Note: the PDK is modified. The flow below ran on IHP SG13G2 with a modified .lib file, in which the cells' delays, pin capacitances and power were randomly rescaled. The results are therefore not those of the original IHP SG13G2. The other PDK files (.lef, .gds, wire RC) are unchanged.

==> src/rtl/reg_bank_mux.sv <==
// reg_bank_mux: NUM_REGS x WIDTH register bank with one write port and two
// registered read ports. The read ports bypass a same-cycle write. A DUMP mode
// streams every register out on port A, one word per cycle.
module reg_bank_mux #(
  parameter int WIDTH    = 16,
  parameter int NUM_REGS = 8,
  parameter int SEL_W    = 3,
  parameter int ZERO_R0  = 0
) (
  input  logic             clock,
  input  logic             reset,
  input  logic             wrEnable,
  input  logic [SEL_W-1:0] wrAddr,
  input  logic [WIDTH-1:0] wrData,
  input  logic             rdEnable,
  input  logic [SEL_W-1:0] rdSelA,
  input  logic [SEL_W-1:0] rdSelB,
  input  logic             dumpStart,
  output logic [WIDTH-1:0] outA,
  output logic [WIDTH-1:0] outB,
  output logic             outValid,
  output logic [SEL_W-1:0] dumpIndex,
  output logic             dumpBusy,
  output logic             dumpDone
);

  typedef enum logic {S_IDLE, S_DUMP} state_t;

  state_t           r_state, w_state_nxt;
  logic [WIDTH-1:0] r_regs [NUM_REGS];
  logic [WIDTH-1:0] r_outA, r_outB;
  logic             r_outValid, r_dumpDone;
  logic [SEL_W-1:0] r_dumpIndex, r_idx;
  logic             w_wr_ok, w_idx_last;
  logic [WIDTH-1:0] w_vA, w_vB, w_vD;

  // Read value of one select. Out-of-range selects and a hardwired R0 read as
  // zero; a write landing on the same address this cycle wins over the bank.
  function automatic logic [WIDTH-1:0] f_rd(
    input logic [SEL_W-1:0] s,
    input logic [WIDTH-1:0] rv,
    input logic             wok,
    input logic [SEL_W-1:0] wa,
    input logic [WIDTH-1:0] wd
  );
    if (int'(s) >= NUM_REGS || (ZERO_R0 != 0 && s == '0)) return '0;
    if (wok && wa == s) return wd;
    return rv;
  endfunction

  // A write is dropped when it targets a missing register or the fixed R0.
  assign w_wr_ok = wrEnable && (int'(wrAddr) < NUM_REGS) &&
                   !(ZERO_R0 != 0 && wrAddr == '0);

  assign w_vA = f_rd(rdSelA, r_regs[rdSelA], w_wr_ok, wrAddr, wrData);
  assign w_vB = f_rd(rdSelB, r_regs[rdSelB], w_wr_ok, wrAddr, wrData);
  assign w_vD = f_rd(r_idx,  r_regs[r_idx],  w_wr_ok, wrAddr, wrData);

  // The dump counter stops at the last register, never wrapping.
  assign w_idx_last = (r_idx == SEL_W'(NUM_REGS - 1));

  // State register.
  always_ff @(posedge clock) begin
    if (reset) r_state <= S_IDLE;
    else       r_state <= w_state_nxt;
  end

  // Next-state: a dump begins on dumpStart and ends once the last index loads.
  always_comb begin
    w_state_nxt = r_state;
    case (r_state)
      S_IDLE: if (dumpStart) w_state_nxt = S_DUMP;
      S_DUMP: if (w_idx_last) w_state_nxt = S_IDLE;
      default: w_state_nxt = S_IDLE;
    endcase
  end

  // Register bank write; writes are accepted in every state.
  always_ff @(posedge clock) begin
    if (reset) begin
      for (int i = 0; i < NUM_REGS; i++) r_regs[i] <= '0;
    end else if (w_wr_ok) begin
      r_regs[wrAddr] <= wrData;
    end
  end

  // Output registers and dump counter. In IDLE dumpStart beats rdEnable.
  always_ff @(posedge clock) begin
    if (reset) begin
      r_outA      <= '0;
      r_outB      <= '0;
      r_outValid  <= 1'b0;
      r_dumpIndex <= '0;
      r_dumpDone  <= 1'b0;
      r_idx       <= '0;
    end else begin
      r_dumpDone <= 1'b0;
      case (r_state)
        S_IDLE: begin
          if (dumpStart) begin
            r_idx       <= '0;
            r_dumpIndex <= '0;
            r_outValid  <= 1'b0;
          end else if (rdEnable) begin
            r_outA     <= w_vA;
            r_outB     <= w_vB;
            r_outValid <= 1'b1;
          end else begin
            r_outValid <= 1'b0;
          end
        end
        S_DUMP: begin
          r_outA      <= w_vD;
          r_outB      <= '0;
          r_outValid  <= 1'b1;
          r_dumpIndex <= r_idx;
          if (w_idx_last) r_dumpDone <= 1'b1;
          else            r_idx      <= r_idx + 1'b1;
        end
        default: r_outValid <= 1'b0;
      endcase
    end
  end

  assign outA      = r_outA;
  assign outB      = r_outB;
  assign outValid  = r_outValid;
  assign dumpIndex = r_dumpIndex;
  assign dumpDone  = r_dumpDone;
  // Busy covers the whole DUMP state and the cycle carrying the last word.
  assign dumpBusy  = (r_state == S_DUMP) || r_dumpDone;

endmodule
==> config.mk <==
export PLATFORM = ihp-sg13g2
export DESIGN_NAME = reg_bank_mux
export DESIGN_NICKNAME = d
export VERILOG_FILES = /design/src/rtl/reg_bank_mux.sv
export SDC_FILE = /design/constraint.sdc
export NUM_CORES = 1
export LEC_CHECK = 0
export BUFFER_PORTS_ARGS = -buffer_cell sg13g2_buf_2
export CORE_ASPECT_RATIO = 2
export CORE_MARGIN = 20
export CORE_UTILIZATION = 42
export DETAILED_ROUTE_END_ITERATION = 7
export HOLD_SLACK_MARGIN = 0.1
export LIB_FILES = /design/modified/sg13g2_stdcell_typ_1p20V_25C.lib
export PLACE_DENSITY = 0.56
export SYNTH_ARGS = -nofsm -noshare
export SYNTH_HDL_FRONTEND = slang
export SYNTH_SLANG_ARGS = --single-unit
==> constraint.sdc <==
create_clock -name clock -period 3.4 [get_ports clock]
set_input_delay 0.51 -clock clock [delete_from_list [all_inputs] [get_ports clock]]
set_output_delay 0.51 -clock clock [all_outputs]
set_load 0.05 [all_outputs]
==> ihp-sg13g2_excerpts/config.mk <==
# Some lines of ihp-sg13g2/config.mk
# The design's config.mk overrides what is set with ?=.
export DONT_USE_CELLS += \
sg13g2_lgcp_1 \
sg13g2_sighold \
sg13g2_slgcp_1 \
sg13g2_dfrbp_2
export CORE_MARGIN ?= 17.5
export PLACE_DENSITY ?= 0.65
export MIN_ROUTING_LAYER    ?= Metal2
export MAX_ROUTING_LAYER    ?= Metal5
==> ihp-sg13g2_excerpts/tech.lef <==
# Some lines of ihp-sg13g2/lef/sg13g2_tech.lef
LAYER Metal2
  TYPE ROUTING ;
  DIRECTION VERTICAL ;
  PITCH 0.48 ;
  WIDTH 0.20 ;
END Metal2
LAYER Metal3
  TYPE ROUTING ;
  DIRECTION HORIZONTAL ;
  PITCH 0.42 ;
  WIDTH 0.20 ;
END Metal3
LAYER Metal4
  TYPE ROUTING ;
  DIRECTION VERTICAL ;
  PITCH 0.48 ;
  WIDTH 0.20 ;
END Metal4
LAYER Metal5
  TYPE ROUTING ;
  DIRECTION HORIZONTAL ;
  PITCH 0.42 ;
  WIDTH 0.20 ;
END Metal5
# Some lines of ihp-sg13g2/lef/sg13g2_stdcell.lef
SITE CoreSite
  CLASS CORE ;
  SIZE 0.48 BY 3.78 ;
END CoreSite
==> ihp-sg13g2_excerpts/setRC.tcl <==
# Some lines of ihp-sg13g2/setRC.tcl
# Resistance in kohm and capacitance in pF, per um of wire. Final timing uses extracted values instead.
set_layer_rc -layer Metal2 -resistance 2.53519E-03 -capacitance 1.69121E-04
set_layer_rc -layer Metal3 -resistance 1.54329E-03 -capacitance 1.82832E-04
set_layer_rc -layer Metal4 -resistance 6.31424E-04 -capacitance 1.66454E-04
set_layer_rc -layer Metal5 -resistance 6.84051E-04 -capacitance 8.57431E-05
set_wire_rc -signal -resistance 2.07259E-03 -capacitance 1.73072E-04
set_wire_rc -clock -resistance 2.48603E-03 -capacitance 1.44812E-04
==> ihp-sg13g2_excerpts/modified/cells.lib <==
/* modified .lib (not the original values) */
/* An excerpt, not the whole library; the values are the modified ones that the flow read. It holds,
   for a selection of cell families, the type with the most total area after synthesis of run 1.
   Some cells of the worst setup path after synthesis of run 1 are included. Some of that path's
   arcs have their delay table, with only the index points near the path's slews and loads. Where
   several tables fit an arc's edges, the slowest sets its delay; tables that set no delay on this
   path are left out. The other tables are samples, cut to their first index points. Everything else
   is left out. */
/* /design/modified/sg13g2_stdcell_typ_1p20V_25C.lib (modified) */
library (sg13g2_stdcell_typ_1p20V_25C) {
  delay_model : table_lookup;
  capacitive_load_unit (1,pf);
  leakage_power_unit : "1pW";
  time_unit : "1ns";
  voltage_unit : "1V";
  input_threshold_pct_fall : 50;
  input_threshold_pct_rise : 50;
  nom_voltage : 1.2;
  output_threshold_pct_fall : 50;
  output_threshold_pct_rise : 50;
  slew_lower_threshold_pct_fall : 20;
  slew_lower_threshold_pct_rise : 20;
  slew_upper_threshold_pct_fall : 80;
  slew_upper_threshold_pct_rise : 80;
  power_lut_template (POWER_7x7ds1) {
    variable_1 : input_transition_time;
    variable_2 : total_output_net_capacitance;
  }
  lu_table_template (TIMING_DELAY_7x7ds1) {
    variable_1 : input_net_transition;
    variable_2 : total_output_net_capacitance;
  }
  power_lut_template (passive_POWER_7x1ds1) {
    variable_1 : input_transition_time;
  }
  cell (sg13g2_a22oi_1) {
    area : 10.8486;
    cell_leakage_power : 256.9;
    pin (Y) {
      direction : "output";
      function : "!((A1*A2)+(B1*B2))";
      timing () {
        related_pin : "A1";
        timing_sense : negative_unate;
        timing_type : combinational;
        cell_rise (TIMING_DELAY_7x7ds1) {
          index_1 ("0.0186, 0.0966, 0.174");
          index_2 ("0.001, 0.0234, 0.039");
          values ( \
            "0.0805722, 0.276469, 0.410854", \
            "0.122222, 0.326095, 0.461036", \
            "0.146989, 0.367403, 0.50355" \
          );
        }
      }
    }
    pin (A1) {
      direction : "input";
      capacitance : 0.00341397;
    }
    pin (A2) {
      direction : "input";
      capacitance : 0.00340526;
    }
    pin (B1) {
      direction : "input";
      capacitance : 0.00334166;
    }
    pin (B2) {
      direction : "input";
      capacitance : 0.00331693;
    }
  }
  cell (sg13g2_and2_1) {
    area : 9.072;
    cell_leakage_power : 271.092;
    pin (X) {
      direction : "output";
      function : "(A*B)";
      timing () {
        related_pin : "A";
        timing_sense : positive_unate;
        timing_type : combinational;
        cell_rise (TIMING_DELAY_7x7ds1) {
          index_1 ("0.0186, 0.0966");
          index_2 ("0.001, 0.0234");
          values ( \
            "0.0815459, 0.166151", \
            "0.121139, 0.206941" \
          );
        }
      }
    }
    pin (A) {
      direction : "input";
      capacitance : 0.00264426;
    }
    pin (B) {
      direction : "input";
      capacitance : 0.00263756;
    }
  }
  cell (sg13g2_buf_4) {
    area : 14.5152;
    pin (X) {
      direction : "output";
      function : "A";
      timing () {
        related_pin : "A";
        timing_sense : positive_unate;
        timing_type : combinational;
        cell_fall (TIMING_DELAY_7x7ds1) {
          index_1 ("0.0186, 0.0966, 0.174");
          index_2 ("0.001, 0.0936, 0.156");
          values ( \
            "0.0986625, 0.200101, 0.256053", \
            "0.157755, 0.260787, 0.316988", \
            "0.196749, 0.303077, 0.359227" \
          );
        }
      }
    }
    pin (A) {
      direction : "input";
      capacitance : 0.00318385;
    }
  }
  cell (sg13g2_buf_8) {
    area : 23.5872;
    cell_leakage_power : 1260.7;
    pin (X) {
      direction : "output";
      function : "A";
      timing () {
        related_pin : "A";
        timing_sense : positive_unate;
        timing_type : combinational;
        cell_rise (TIMING_DELAY_7x7ds1) {
          index_1 ("0.0186, 0.0966, 0.174");
          index_2 ("0.001, 0.1872");
          values ( \
            "0.0882752, 0.203363", \
            "0.148012, 0.264958", \
            "0.186876, 0.306924" \
          );
        }
      }
    }
    pin (A) {
      direction : "input";
      capacitance : 0.00736657;
    }
  }
  cell (sg13g2_dfrbpq_1) {
    area : 48.9888;
    cell_leakage_power : 770.879;
    pin (Q) {
      direction : "output";
      function : "IQ";
      timing () {
        related_pin : "CLK";
        timing_sense : non_unate;
        timing_type : rising_edge;
        cell_rise (TIMING_DELAY_7x7ds1) {
          index_1 ("0.0186, 0.0966");
          index_2 ("0.001, 0.0234, 0.039");
          values ( \
            "0.175069, 0.248143, 0.296657", \
            "0.217149, 0.290866, 0.33951" \
          );
        }
      }
    }
    pin (CLK) {
      direction : "input";
      capacitance : 0.00296356;
      internal_power () {
        rise_power (passive_POWER_7x1ds1) {
          index_1 ("0.0186, 0.0966, 0.174");
          values ( \
            "0.00695948, 0.00671611, 0.00673275" \
          );
        }
      }
    }
    pin (D) {
      direction : "input";
      capacitance : 0.00151899;
    }
    pin (RESET_B) {
      direction : "input";
      capacitance : 0.00544273;
    }
    ff (IQ,IQN) {
      clear : "RESET_B'";
      clocked_on : "CLK";
      next_state : "D";
    }
  }
  cell (sg13g2_inv_1) {
    area : 5.4432;
    cell_leakage_power : 102.065;
    pin (Y) {
      direction : "output";
      function : "!(A)";
      timing () {
        related_pin : "A";
        timing_sense : negative_unate;
        timing_type : combinational;
        cell_rise (TIMING_DELAY_7x7ds1) {
          index_1 ("0.0186, 0.0966, 0.174");
          index_2 ("0.001, 0.0234, 0.039");
          values ( \
            "0.0267341, 0.110366, 0.166578", \
            "0.0517834, 0.165593, 0.224045", \
            "0.0642971, 0.209339, 0.274608" \
          );
        }
      }
    }
    pin (A) {
      direction : "input";
      capacitance : 0.00306817;
    }
  }
  cell (sg13g2_mux4_1) {
    area : 38.1024;
    cell_leakage_power : 855.554;
    pin (X) {
      direction : "output";
      function : "(A0*(!S0*!S1))+(A1*(S0*!S1))+(A2*(!S0*S1))+(A3*(S0*S1))";
      timing () {
        related_pin : "A0";
        timing_sense : positive_unate;
        timing_type : combinational;
        cell_rise (TIMING_DELAY_7x7ds1) {
          index_1 ("0.0186, 0.0966");
          index_2 ("0.001, 0.0234");
          values ( \
            "0.141618, 0.22369", \
            "0.175559, 0.257771" \
          );
        }
      }
      internal_power () {
        related_pin : "S1";
        rise_power (POWER_7x7ds1) {
          index_1 ("0.0186, 0.0966");
          index_2 ("0.001, 0.0234");
          values ( \
            "0.00818012, 0.00850924", \
            "0.00850286, 0.0089015" \
          );
        }
      }
    }
    pin (A0) {
      direction : "input";
      capacitance : 0.00353365;
    }
    pin (A1) {
      direction : "input";
      capacitance : 0.00350487;
    }
    pin (A2) {
      direction : "input";
      capacitance : 0.00353193;
    }
    pin (A3) {
      direction : "input";
      capacitance : 0.00361037;
    }
    pin (S0) {
      direction : "input";
      capacitance : 0.010476;
    }
    pin (S1) {
      direction : "input";
      capacitance : 0.00637292;
    }
  }
  cell (sg13g2_nand2_1) {
    area : 7.2576;
    cell_leakage_power : 104.807;
    pin (Y) {
      direction : "output";
      function : "!(A*B)";
      internal_power () {
        related_pin : "B";
        rise_power (POWER_7x7ds1) {
          index_1 ("0.0186, 0.0966, 0.174");
          index_2 ("0.001, 0.0234");
          values ( \
            "0.00147698, 0.00158869", \
            "0.00136147, 0.00148561", \
            "0.00144956, 0.00143892" \
          );
        }
      }
    }
    pin (A) {
      direction : "input";
      capacitance : 0.00242418;
    }
    pin (B) {
      direction : "input";
      capacitance : 0.00250162;
    }
  }
  cell (sg13g2_nand2_2) {
    area : 10.8864;
    pin (Y) {
      direction : "output";
      function : "!(A*B)";
      timing () {
        related_pin : "A";
        timing_sense : negative_unate;
        timing_type : combinational;
        cell_rise (TIMING_DELAY_7x7ds1) {
          index_1 ("0.0186, 0.0966");
          index_2 ("0.001, 0.0468");
          values ( \
            "0.0370051, 0.156915", \
            "0.0705391, 0.234127" \
          );
        }
      }
    }
    pin (A) {
      direction : "input";
      capacitance : 0.00469696;
    }
    pin (B) {
      direction : "input";
      capacitance : 0.00479903;
    }
  }
  cell (sg13g2_nand4_1) {
    area : 10.8864;
    pin (Y) {
      direction : "output";
      function : "!(A*B*C*D)";
      timing () {
        related_pin : "B";
        timing_sense : negative_unate;
        timing_type : combinational;
        cell_fall (TIMING_DELAY_7x7ds1) {
          index_1 ("0.0186, 0.0966, 0.174");
          index_2 ("0.001, 0.0234");
          values ( \
            "0.128914, 0.451048", \
            "0.175759, 0.509017", \
            "0.20912, 0.563987" \
          );
        }
      }
    }
    pin (A) {
      direction : "input";
      capacitance : 0.00241167;
    }
    pin (B) {
      direction : "input";
      capacitance : 0.00252869;
    }
    pin (C) {
      direction : "input";
      capacitance : 0.00254442;
    }
    pin (D) {
      direction : "input";
      capacitance : 0.00251945;
    }
  }
  cell (sg13g2_nor2_2) {
    area : 10.8864;
    cell_leakage_power : 260.402;
    pin (Y) {
      direction : "output";
      function : "!(A+B)";
      timing () {
        related_pin : "A";
        timing_sense : negative_unate;
        timing_type : combinational;
        cell_fall (TIMING_DELAY_7x7ds1) {
          index_1 ("0.0186, 0.0966");
          index_2 ("0.001, 0.0234");
          values ( \
            "0.0340485, 0.0731763", \
            "0.0704015, 0.132431" \
          );
        }
      }
    }
    pin (A) {
      direction : "input";
      capacitance : 0.00661578;
    }
    pin (B) {
      direction : "input";
      capacitance : 0.00638892;
    }
  }
  cell (sg13g2_nor4_2) {
    area : 21.7728;
    pin (Y) {
      direction : "output";
      function : "!(A+B+C+D)";
      timing () {
        related_pin : "A";
        timing_sense : negative_unate;
        timing_type : combinational;
        cell_rise (TIMING_DELAY_7x7ds1) {
          index_1 ("0.0186, 0.0966, 0.174");
          index_2 ("0.001, 0.0468");
          values ( \
            "0.160134, 0.556004", \
            "0.19679, 0.593453", \
            "0.220772, 0.621582" \
          );
        }
      }
    }
    pin (A) {
      direction : "input";
      capacitance : 0.00656512;
    }
    pin (B) {
      direction : "input";
      capacitance : 0.00651756;
    }
    pin (C) {
      direction : "input";
      capacitance : 0.00646615;
    }
    pin (D) {
      direction : "input";
      capacitance : 0.00630873;
    }
  }
  cell (sg13g2_o21ai_1) {
    area : 9.072;
    cell_leakage_power : 214.022;
    pin (Y) {
      direction : "output";
      function : "!((A1+A2)*B1)";
      timing () {
        related_pin : "A1";
        timing_sense : negative_unate;
        timing_type : combinational;
        cell_rise (TIMING_DELAY_7x7ds1) {
          index_1 ("0.0186, 0.0966");
          index_2 ("0.001, 0.0234");
          values ( \
            "0.110288, 0.368985", \
            "0.157325, 0.422453" \
          );
        }
      }
    }
    pin (A1) {
      direction : "input";
      capacitance : 0.00310183;
    }
    pin (A2) {
      direction : "input";
      capacitance : 0.00307335;
    }
    pin (B1) {
      direction : "input";
      capacitance : 0.00295286;
    }
  }
  cell (sg13g2_or2_1) {
    area : 9.072;
    cell_leakage_power : 201.066;
    pin (X) {
      direction : "output";
      function : "(A+B)";
      timing () {
        related_pin : "A";
        timing_sense : positive_unate;
        timing_type : combinational;
        cell_rise (TIMING_DELAY_7x7ds1) {
          index_1 ("0.0186, 0.0966, 0.174");
          index_2 ("0.001, 0.0234, 0.039");
          values ( \
            "0.0789134, 0.171277, 0.232084", \
            "0.130943, 0.224039, 0.28492", \
            "0.164496, 0.25881, 0.319633" \
          );
        }
      }
    }
    pin (A) {
      direction : "input";
      capacitance : 0.0025675;
    }
    pin (B) {
      direction : "input";
      capacitance : 0.002389;
    }
  }
  cell (sg13g2_tiehi) {
    area : 7.2576;
    cell_leakage_power : 130.068;
    pin (L_HI) {
      direction : "output";
      function : "1";
    }
  }
  cell (sg13g2_xnor2_1) {
    area : 14.5152;
    cell_leakage_power : 377.848;
    pin (Y) {
      direction : "output";
      function : "!(A^B)";
      timing () {
        related_pin : "A";
        timing_sense : positive_unate;
        timing_type : combinational;
        when : "B";
        cell_rise (TIMING_DELAY_7x7ds1) {
          index_1 ("0.0186, 0.0966");
          index_2 ("0.001, 0.0234");
          values ( \
            "0.138557, 0.267716", \
            "0.197429, 0.328459" \
          );
        }
      }
    }
    pin (A) {
      direction : "input";
      capacitance : 0.00500339;
    }
    pin (B) {
      direction : "input";
      capacitance : 0.0045286;
    }
  }
}
# results with the modified .lib
Use of the excerpt's cells after synthesis of run 1
instances and area
  library cell                   count  area (um^2)
  dfrbpq_1                       172    8426.1
  mux4_1                         87     3314.9
  nand2_1                        243    1763.6
  o21ai_1                        147    1333.6
  buf_8                          35     825.6
  a22oi_1                        28     303.8
  nand2_2                        27     293.9
  nor2_2                         26     283.0
  nor4_2                         10     217.7
  buf_4                          12     174.2
  inv_1                          25     136.1
  xnor2_1                        9      130.6
  nand4_1                        7      76.2
  and2_1                         5      45.4
  or2_1                          2      18.1
  tiehi                          1      7.3
  types not in the excerpt (17)  218    2815.9
  total                          1054   20166.0

Worst setup path after synthesis of run 1, arc by arc
Ideal clock, no wire load.

start of the path
  kind = input to register
  arrival at the input port = 0.5100 ns

arcs
  library cell  arc     transitions   input slew (ns)  output load (pF)  arc delay (ns)  output arrival (ns)
  buf_8         A -> X  rise -> rise  0.0000           0.0414            0.0989          0.6089
  xnor2_1       A -> Y  rise -> rise  0.0523           0.0052            0.1886          0.7975
  nand4_1       B -> Y  rise -> fall  0.1440           0.0030            0.2279          1.0254
  buf_4         A -> X  fall -> fall  0.1561           0.0200            0.2094          1.2348
  nand2_2       A -> Y  fall -> rise  0.0558           0.0183            0.1063          1.3411
  buf_16        A -> X  rise -> rise  0.1016           0.0625            0.1700          1.5111
  nor2_2        A -> Y  rise -> fall  0.0520           0.0066            0.0620          1.5730
  nor4_2        A -> Y  fall -> rise  0.0401           0.0015            0.1746          1.7477

at the end point
  arrival time = 1.7477 ns
  required time = 3.2318 ns
  path slack = 1.4841 ns

# results with the modified .lib
==> results.json, run 1 <==
{
  "status": "finished with violations",
  "failed_checks": "fanout limit",
  "dr_wl_metal4_mm": 2.05,
  "insertion_delay_ns": 0.48,
  "fillers": 2762,
  "combPwrFrac_pct": 9.5,
  "ys_ff_latch": 172,
  "metal2_length_mm": 26.3,
  "hold_class": "in2reg",
  "crit_type": "reg2reg",
  "die_area_um2": 68200,
  "grt_pass1_wl_mm": 67.0,
  "initialDrtViolationCount": 574,
  "setup_viol": 0,
  "wl_mm": 45.4,
  "finalClockSkew_ns": 0.00753,
  "finalPower_mw": 4.96,
  "drt_pass1_iterations": 5,
  "p_sw_mw": 1.07,
  "numCtsBuffers": 49,
  "fin_setup_tns_ns": 0,
  "vias": 8661,
  "cts.path.max_buffers": 3,
  "grt_pass1_vias": 8582,
  "crit_required_ns": 3.70,
  "antennaDiodeCount": 0,
  "dp_hpwl_mm": 35.1,
  "wl_per_cell_um": 32.8,
  "end_kind": "register",
  "synthMostInstantiatedCell": "nand2_1",
  "drv_cap": 0,
  "cts_hold_buffers": 0,
  "hold_violations": 0,
  "drv_fanout": 1,
  "fmax_ghz": 0.426,
  "ys_seq_area_share_pct": 41.8,
  "cp-start-kind": "register",
  "num_rows": 81,
  "ant_nets": 0,
  "synth_common_cells": "nand2_1, dfrbpq_1, o21ai_1, mux4_1, mux2_1",
  "layout-drive-gt1-share_pct": 13.9,
  "dieHeight_um": 350,
  "postLayoutCoreUtil_pct": 49.9,
  "ctsResizeCount": 0,
  "clkSinkCount": 172,
  "seq_power_share_pct": 36.3,
  "p_int_mw": 3.89,
  "r2r-end": "outA[6]$_SDFFE_PP0P_",
  "antenna_found_initial": 0,
  "powerDensity_nw_per_um2": 210,
  "crit_slowest_cell": "buf_2",
  "wl_metal3_mm": 17.0,
  "vias_per_cell": 6.26,
  "final.period_utilization_pct": 69.1,
  "worstReg2RegStart": "r_idx[0]$_SDFFE_PP0P_",
  "hp-start": "wrData[5]",
  "start_util_pct": 42.6,
  "drc_errors": 0,
  "synthDistinctLibCells": 33,
  "power_leakage_nw": 3430,
  "boundaryPins": 68,
  "path_delay_family": "simple AND/OR/NAND/NOR gates",
  "fin_nets": 1403,
  "root_buffer": "buf_16",
  "ys_top_cells_by_area": "dfrbpq_1, mux4_1, nand2_1, mux2_1, o21ai_1",
  "crit_buf_inv": 1,
  "grt_max_degree": 17,
  "cts_max_level": 5,
  "crit_path_max_fanout": 7,
  "die_x_um": 195,
  "grt_overflow": 0,
  "regToRegSetupSlack_ns": 1.05,
  "grt_usage_pct": 8.98,
  "worstMarginPinSlew_ns": 0.807,
  "cts.clk_slew.worst_paths_ns": 0.04,
  "coreArea_um2": 47300,
  "worstPathArrival_ns": 2.65,
  "gp_congestion": 0.503,
  "syn_area_um2": 20200,
  "synth_top_area_share_pct": 41.8,
  "relSlewSlack_pct": 67.8,
  "yosysWarningCount": 1,
  "syn_to_final_growth_pct": 17.0,
  "tap_cells": 0,
  "synth_top_flop_cell": "dfrbpq_1",
  "numPortBuffers": 67,
  "max_stage_delay_ns": 0.44,
  "clock_power_share_pct": 54.3,
  "place_area_um2": 21300,
  "final.min_clock_period_ns": 2.35,
  "maxSlewViolCount": 0,
  "min_to": "r_regs[2][5]$_SDFFCE_PN0P_",
  "path_cells": "xnor2_1, nand4_1, nand2_2, buf_2, nor2_2, nor4_2",
  "yosysTopAreaCell": "dfrbpq_1",
  "r2r_cells": 6,
  "syn_inst": 1054,
  "rsz0062_at_grt": "no",
  "cts_tree": "built",
  "peakVddDrop_mv": 6.90,
  "whs_path_depth": 3,
  "switching_share_pct": 21.5,
  "syn-mean-instance-area_um2": 19.1,
  "postCtsSetupBuffers": 0,
  "final_cell_area_um2": 23600
}
==> worst max path at each step <==
stage	from	to	cells after the start
global placement	rdSelA[0]	outA[7]$_SDFFE_PP0P_	7
CTS	r_idx[0]$_SDFFE_PP0P_	outA[6]$_SDFFE_PP0P_	6
detailed placement	rdSelB[2]	outB[6]$_SDFFE_PP0P_	7
floorplan	rdSelA[2]	outA[0]$_SDFFE_PP0P_	8
global route	r_idx[0]$_SDFFE_PP0P_	outA[6]$_SDFFE_PP0P_	6
finish	r_idx[0]$_SDFFE_PP0P_	outA[6]$_SDFFE_PP0P_	6
==> cell families after synthesis <==
group                  count (synthesis)  share of synthesized area [%]
buffers and inverters                139                           9.46
XOR/XNOR                               9                          0.648
flip-flops                           172                           41.8
AO/OA/AOI/OAI                        190                           8.82
AND/OR/NAND/NOR                      382                           16.2
multiplexers                         161                           23.1
other                                  1                         0.0360
==> power groups by stage <==
stage / Combinational (mW) / Sequential (mW) / Clock [mW]
after detailed placement: 0.468 / 1.82 / 0
after floorplan: 0.370 / 1.83 / 0
after global routing: 0.504 / 1.80 / 2.81
after CTS: 0.469 / 1.80 / 2.71
after global placement: 0.465 / 1.82 / 0
final: 0.470 / 1.80 / 2.69
==> state kept, by name, summed over array words and instances, names as in the netlist, named ones only <==
register	count
r_state	1
dumpDone	1
r_regs	128
r_idx	3
outA	16
outValid	1
outB	16
dumpIndex	3
==> layer usage <==
layer,vias to the layer above,share of wire [%],GRT usage (%)
Metal1,4425,-,-
Metal2,4028,58,25.1
Metal3,208,38,11.9
Metal4,0,4.5,0.595
Metal5,-,0,0
==> cell type report <==
class,count,area [um^2],share of cell area (%)
Multi-Input combinational cell,742,9830,41.7
Sequential cell,172,8430,35.7
Clock buffer,49,2220,9.42
Timing Repair Buffer,211,1670,7.07
Tie cell,172,1250,5.29
Inverter,25,136,0.577
Clock inverter,12,65.3,0.277
==> layout by cell type (no fill, tap or decap), drive strengths merged <==
cell type  count
nand2        270
buf          260
dfrbpq       172
tiehi        172
o21ai        147
mux4          87
mux2          74
nor2          53
inv           37
a22oi         28
a21oi         14
nor4          13
nand3         11
xnor2          9
nand2b         9
nand4          7
and2           5
nor3           5
nor2b          4
or2            2
and4           2
nand3b         1
a221oi         1
==> worst register-to-register path, stage delays in order, from the launching register on <==
cell and delay, ns:
dfrbpq_1 0.30, xnor2_1 0.28, nand4_1 0.36, nand2_2 0.41, buf_2 0.44, nor2_2 0.16, nor4_2 0.22
==> metrics by stage <==
step | worst slack (ns) | hold slack, ns | std cells
6_report | 1.05 | 0.326 | 1383
5_1_grt | 0.943 | 0.271 | 1383
4_1_cts | 1.08 | 0.283 | 1383
3_5_place_dp | 0.663 | 0.389 | 1322
3_3_place_gp | 0.678 | 0.382 | 1322
2_1_floorplan | 1.48 | 0.405 | 1225
No activity file was read; power rests on OpenSTA's default activity.
==> run 2, diff against run 1 <==
ABC_AREA = 1   (was unset)
PLACE_DENSITY = 0.59   (was 0.56)
clock period = 2.05 ns   (was 3.4 ns; I/O delays follow)
# results with the modified .lib
==> results.json, run 2 <==
{
  "end_kind": "register",
  "insertion_delay_ns": 0.50,
  "hold_violations": 0,
  "grt_pass1_vias": 11500,
  "final.min_clock_period_ns": 1.96,
  "maxSlewViolCount": 0,
  "ys_seq_area_share_pct": 41.1,
  "clkSinkCount": 172,
  "worstPathArrival_ns": 2.28,
  "min_to": "r_regs[0][2]$_SDFFCE_PN0P_",
  "status": "finished with violations",
  "final_common_cell": "nand2_1",
  "start_util_pct": 43.0,
  "coreArea_um2": 47800,
  "whs_ns": 0.213,
  "cts.clk_slew.worst_paths_ns": 0.04,
  "layout_common_cells": "nand2_1, a21oi_1, o21ai_1",
  "ant_nets": 0,
  "crit_required_ns": 2.38,
  "metal2_length_mm": 32.4,
  "top_layer_used": "Metal5",
  "failed_checks": "fanout limit",
  "wl_mm": 64.8,
  "numCtsBuffers": 49,
  "synth_top_area_share_pct": 41.1,
  "powerDensity_nw_per_um2": 322,
  "drt_pass1_iterations": 5,
  "worstMarginPinSlew_ns": 0.434,
  "die_x_um": 196,
  "grt_max_degree": 17,
  "tap_cells": 0,
  "synthDistinctLibCells": 28,
  "wl_metal3_mm": 22.2,
  "r2r_cells": 9,
  "dp_hpwl_mm": 51.5,
  "syn_to_final_growth_pct": 27.6,
  "die_area_um2": 69200,
  "largest_reg_flops": 128,
  "regToRegSetupSlack_ns": 0.09,
  "r2r-end": "outA[13]$_SDFFE_PP0P_",
  "grt_pass1_wl_mm": 92.3,
  "crit_type": "reg2reg",
  "root_buffer": "buf_16",
  "fin_nets": 2034,
  "layout-drive-gt1-share_pct": 16.1,
  "grt_overflow": 0,
  "final.period_utilization_pct": 95.4,
  "cts_tree": "built",
  "drv_fanout": 1,
  "cts_max_level": 5,
  "combPwrFrac_pct": 11.4,
  "hp-start": "wrData[2]",
  "synth_top_flop_cell": "dfrbpq_1",
  "p_int_mw": 6.39,
  "cts_hold_buffers": 0,
  "yosysTopAreaCell": "dfrbpq_1",
  "synthMostInstantiatedCell": "nand2_1",
  "place_area_um2": 23500,
  "finalPower_mw": 8.43,
  "hold_class": "in2reg",
  "peakVddDrop_mv": 18.3,
  "grt_usage_pct": 12.4,
  "dieHeight_um": 353,
  "syn-mean-instance-area_um2": 13.6,
  "initialDrtViolationCount": 1168,
  "postLayoutCoreUtil_pct": 54.8,
  "final_cell_area_um2": 26200,
  "vias": 12800,
  "synth_common_cells": "nand2_1, a21oi_1, o21ai_1, dfrbpq_1, inv_1",
  "seq_power_share_pct": 35.5,
  "ys_top_cells_by_area": "dfrbpq_1, a21oi_1, nand2_1, o21ai_1, mux2_1",
  "fin_setup_tns_ns": 0,
  "gp_congestion": 0.565,
  "p_sw_mw": 2.04,
  "cts.path.max_buffers": 3,
  "wl_per_cell_um": 32.2,
  "dr_wl_metal4_mm": 10.0,
  "rsz0062_at_grt": "yes",
  "yosysWarningCount": 1,
  "switching_share_pct": 24.2,
  "setup_viol": 0,
  "drc_errors": 0,
  "syn_area_um2": 20500,
  "antennaDiodeCount": 0,
  "cp-start-kind": "register",
  "syn_inst": 1512,
  "whs_path_depth": 3,
  "finalClockSkew_ns": 0.0119,
  "crit_path_max_fanout": 7,
  "ys_ff_latch": 172,
  "antenna_found_initial": 1,
  "num_rows": 81,
  "drv_cap": 0,
  "boundaryPins": 68,
  "top_register": "r_regs",
  "power_leakage_nw": 3130,
  "relSlewSlack_pct": 82.7,
  "clock_power_share_pct": 53.1,
  "numPortBuffers": 67,
  "fmax_ghz": 0.511,
  "vias_per_cell": 6.33
}
==> run 2: cell count changes after synthesis, sizes merged, moves of 9 or more <==
cell | before | now
nor2b | 4 | 39
nand3 | 11 | 41
nor4 | 13 | 0
o21ai | 147 | 232
mux2 | 74 | 56
buf | 114 | 123
nor2 | 53 | 75
inv | 25 | 111
nand2 | 270 | 324
mux4 | 87 | 0
a21oi | 14 | 295
==> run 2: power by group through the flow <==
stage	Combinational (mW)	Clock, mW	Sequential (mW)
after floorplan	0.529	0	3.06
after global placement	0.917	0	3.03
after detailed placement	0.925	0	3.03
after CTS	0.936	4.49	2.99
after global routing	1.05	4.63	3.00
final	0.961	4.48	3.00
==> run 2: worst max-delay path by stage <==
stage	slack, ns	end	from
3_3_place_gp	-0.56	r_regs[0][14]$_SDFFCE_PN0P_	wrAddr[0]
3_5_place_dp	-0.58	r_regs[0][14]$_SDFFCE_PN0P_	wrAddr[0]
4_1_cts	0.01	outA[2]$_SDFFE_PP0P_	r_idx[0]$_SDFFE_PP0P_
5_1_grt	-0.02	outA[2]$_SDFFE_PP0P_	r_idx[2]$_SDFFE_PP0P_
2_1_floorplan	0.26	outA[0]$_SDFFE_PP0P_	rdSelA[0]
6_report	0.09	outA[13]$_SDFFE_PP0P_	register
==> run 2: timing repair <==
action                                  CTS  global route
pin swaps                                 0            16
resized for setup                        13            45
endpoints found under the setup margin   19            18
setup buffers                             2             6
==> run 2: final cells by class <==
type | instances | area (um^2)
fillers | 2818 | 21600
multi-input cells | 1105 | 10200
flip-flops and latches | 172 | 8430
repair buffers | 393 | 3400
clock buffers | 49 | 2220
tie cells | 172 | 1250
inverters | 111 | 659
clock inverters | 12 | 65.3
==> run 2: cell families after synthesis <==
group | share of synthesized area, %
flip-flops | 41.1
buffers and inverters | 9.79
AO/OA/AOI/OAI | 25.1
AND/OR/NAND/NOR | 19.0
other | 0.0354
multiplexers | 4.95
XOR/XNOR | 0.0707
==> run 2: per-stage QoR <==
stage          cells  setup slack (ns)
2_1_floorplan   1683             0.256
3_5_place_dp    1946            -0.580
6_report        2014            0.0948
3_3_place_gp    1946            -0.559
5_1_grt         2014           -0.0193
4_1_cts         2009            0.0150
==> run 2: per-layer routing <==
metal,track usage [%],vias to the layer above
Metal1,-,6023
Metal2,34.8,5854
Metal3,14.6,855
Metal4,3.15,24
Metal5,0,-
==> run 2: critical path, stage by stage (launching register included) <==
cell and delay, ns:
dfrbpq_2 0.30, buf_8 0.19, buf_2 0.18, a21oi_1 0.13
o21ai_1 0.10, nand3_1 0.29, nand3_1 0.14, buf_2 0.21
nand2_2 0.13, a21oi_2 0.14
==> run 3, diff against run 2 <==
CELL_PAD_IN_SITES_DETAIL_PLACEMENT = 0   (was unset)
CELL_PAD_IN_SITES_GLOBAL_PLACEMENT = 1   (was unset)
PLACE_DENSITY = 0.73   (was 0.59)
# results with the modified .lib
==> results.json, run 3 (synthesis results as in run 2) <==
{
  "status": "finished with violations",
  "failed_checks": "fanout limit",
  "wl_per_cell_um": 32.5,
  "numCtsBuffers": 49,
  "dr_wl_metal4_mm": 9.12,
  "syn_to_final_growth_pct": 28.2,
  "grt_overflow": 0,
  "drv_fanout": 1,
  "vias": 12700,
  "tap_cells": 0,
  "post-place-cells": 1948,
  "layout-drive-gt1-share_pct": 16.9,
  "max_stage_delay_ns": 0.30,
  "grt_pass1_wl_mm": 92.4,
  "layout_common_cells": "nand2_1, a21oi_1, o21ai_1",
  "start_util_pct": 43.0,
  "hold_violations": 0,
  "cts.path.max_buffers": 3,
  "final_common_cell": "nand2_1",
  "grt_pass1_vias": 11500,
  "drv_cap": 0,
  "path_cells": "buf_2, buf_8, buf_2, a21oi_1, a21oi_1, nand2_1, nand3_1, a21oi_1, a21oi_1",
  "dp_hpwl_mm": 52.5,
  "end_kind": "register",
  "powerDensity_nw_per_um2": 322,
  "clkSinkCount": 172,
  "metal2_length_mm": 33.9,
  "crit_required_ns": 2.39,
  "hold_class": "in2reg",
  "postLayoutSetupSlackWorst_ns": 0.116,
  "root_buffer": "buf_16",
  "fmax_ghz": 0.517,
  "finalClockSkew_ns": 0.00795,
  "cpMostUsedCell": "a21oi_1",
  "drt_pass1_iterations": 4,
  "rsz0062_at_grt": "yes",
  "wl_mm": 65.4,
  "die_area_um2": 69200,
  "antenna_found_initial": 0,
  "cts.clk_slew.worst_paths_ns": 0.03,
  "final.period_utilization_pct": 94.3,
  "cts_max_level": 5,
  "insertion_delay_ns": 0.49,
  "finalPower_mw": 8.46,
  "die_x_um": 196,
  "boundaryPins": 68,
  "fillers": 2841,
  "final.min_clock_period_ns": 1.93,
  "initialDrtViolationCount": 909,
  "fin_nets": 2033,
  "worstMarginPinSlew_ns": 0.482,
  "ant_nets": 0,
  "vias_per_cell": 6.32,
  "crit_type": "reg2reg",
  "crit_path_max_fanout": 8,
  "drc_errors": 0,
  "peakVddDrop_mv": 13.5,
  "cts_tree": "built",
  "place_ws_ns": -0.304,
  "setup_viol": 0,
  "top_layer_used": "Metal5",
  "numPortBuffers": 67,
  "dieHeight_um": 353,
  "grt_usage_pct": 12.5,
  "num_rows": 81,
  "cp-start-kind": "register",
  "grt_max_degree": 17,
  "gp_congestion": 0.538,
  "wl_metal3_mm": 22.4,
  "crit_slowest_cell": "dfrbpq_2",
  "worstPathArrival_ns": 2.27,
  "top_register": "r_regs",
  "coreArea_um2": 47800,
  "largest_reg_flops": 128,
  "power_leakage_nw": 3110,
  "maxSlewViolCount": 0,
  "relSlewSlack_pct": 80.8,
  "antennaDiodeCount": 0,
  "instances_no_fill": 2013
}
==> run 3: cell count changes in the layout (fill, tap and decap cells not counted), sizes merged <==
| cell | delta |
|---|---|
| buf | -1 |
==> run 3: layer usage <==
| metal | GRT usage, % | up-vias |
|---|---|---|
| Metal2 | 35.6 | 5917 |
| Metal4 | 2.49 | 8 |
| Metal3 | 14.8 | 783 |
| Metal1 | - | 6019 |
| Metal5 | 0 | - |
==> run 3: cell type report <==
class	instances	area (um^2)	share of cell area (%)
timing repair buffer	392	3490	13.3
sequential	172	8430	32.1
clock buffer	49	2220	8.45
inverter	111	666	2.53
clock inverter	12	65.3	0.248
tie	172	1250	4.75
multi-input combinational	1105	10200	38.7
==> run 3: critical path, delay by kind of cell, from the launching register on <==
kind            cells  cell delay (ns)
buf+inv             3             0.51
compound gates      4             0.60
simple gates        2             0.38
flops               1             0.30
==> run 3: stage by stage <==
stage | cell area (um^2) | TNS (ns) | hold slack (ns) | util [%]
floorplan | 21800 | 0 | 0.362 | -
global placement | 23500 | -12.53 | 0.382 | 49.3
detailed placement | 23600 | -14.41 | 0.389 | 49.3
CTS | 25900 | 0 | 0.196 | 54.3
global route | 26300 | -0.0803 | 0.224 | 55.1
finish | 26300 | 0 | 0.252 | 55.1
==> run 3: worst paths after layout <==
| check | slack (ns) | depth (start not counted) | startpoint | to |
|---|---|---|---|---|
| max | 0.12 | 9 | register | outA[7]$_SDFFE_PP0P_ |
| min | 0.25 | 4 | dumpStart | dumpIndex[0]$_SDFFE_PP0P_ |
| max reg2reg | 0.12 | 9 | register | outA[7]$_SDFFE_PP0P_ |
| min reg2reg | 0.40 | 2 | r_regs[0][7]$_SDFFCE_PN0P_ | r_regs[0][7]$_SDFFCE_PN0P_ |
==> run 3: timing repair <==
item | in CTS | in global routing
pin swaps | 1 | 15
setup buffers | 1 | 3
hold endpoints to repair | 0 | 0
gates resized for setup | 13 | 68
endpoints found under the setup margin | 14 | 15
gates cloned | 0 | 0
hold buffers | 0 | 0
==> run 3: power breakdown <==
group / internal, mW / switching [mW]
Clock: 3.17 / 1.32
Combinational: 0.308 / 0.661
Sequential: 2.93 / 0.0691
Total: 6.41 / 2.05
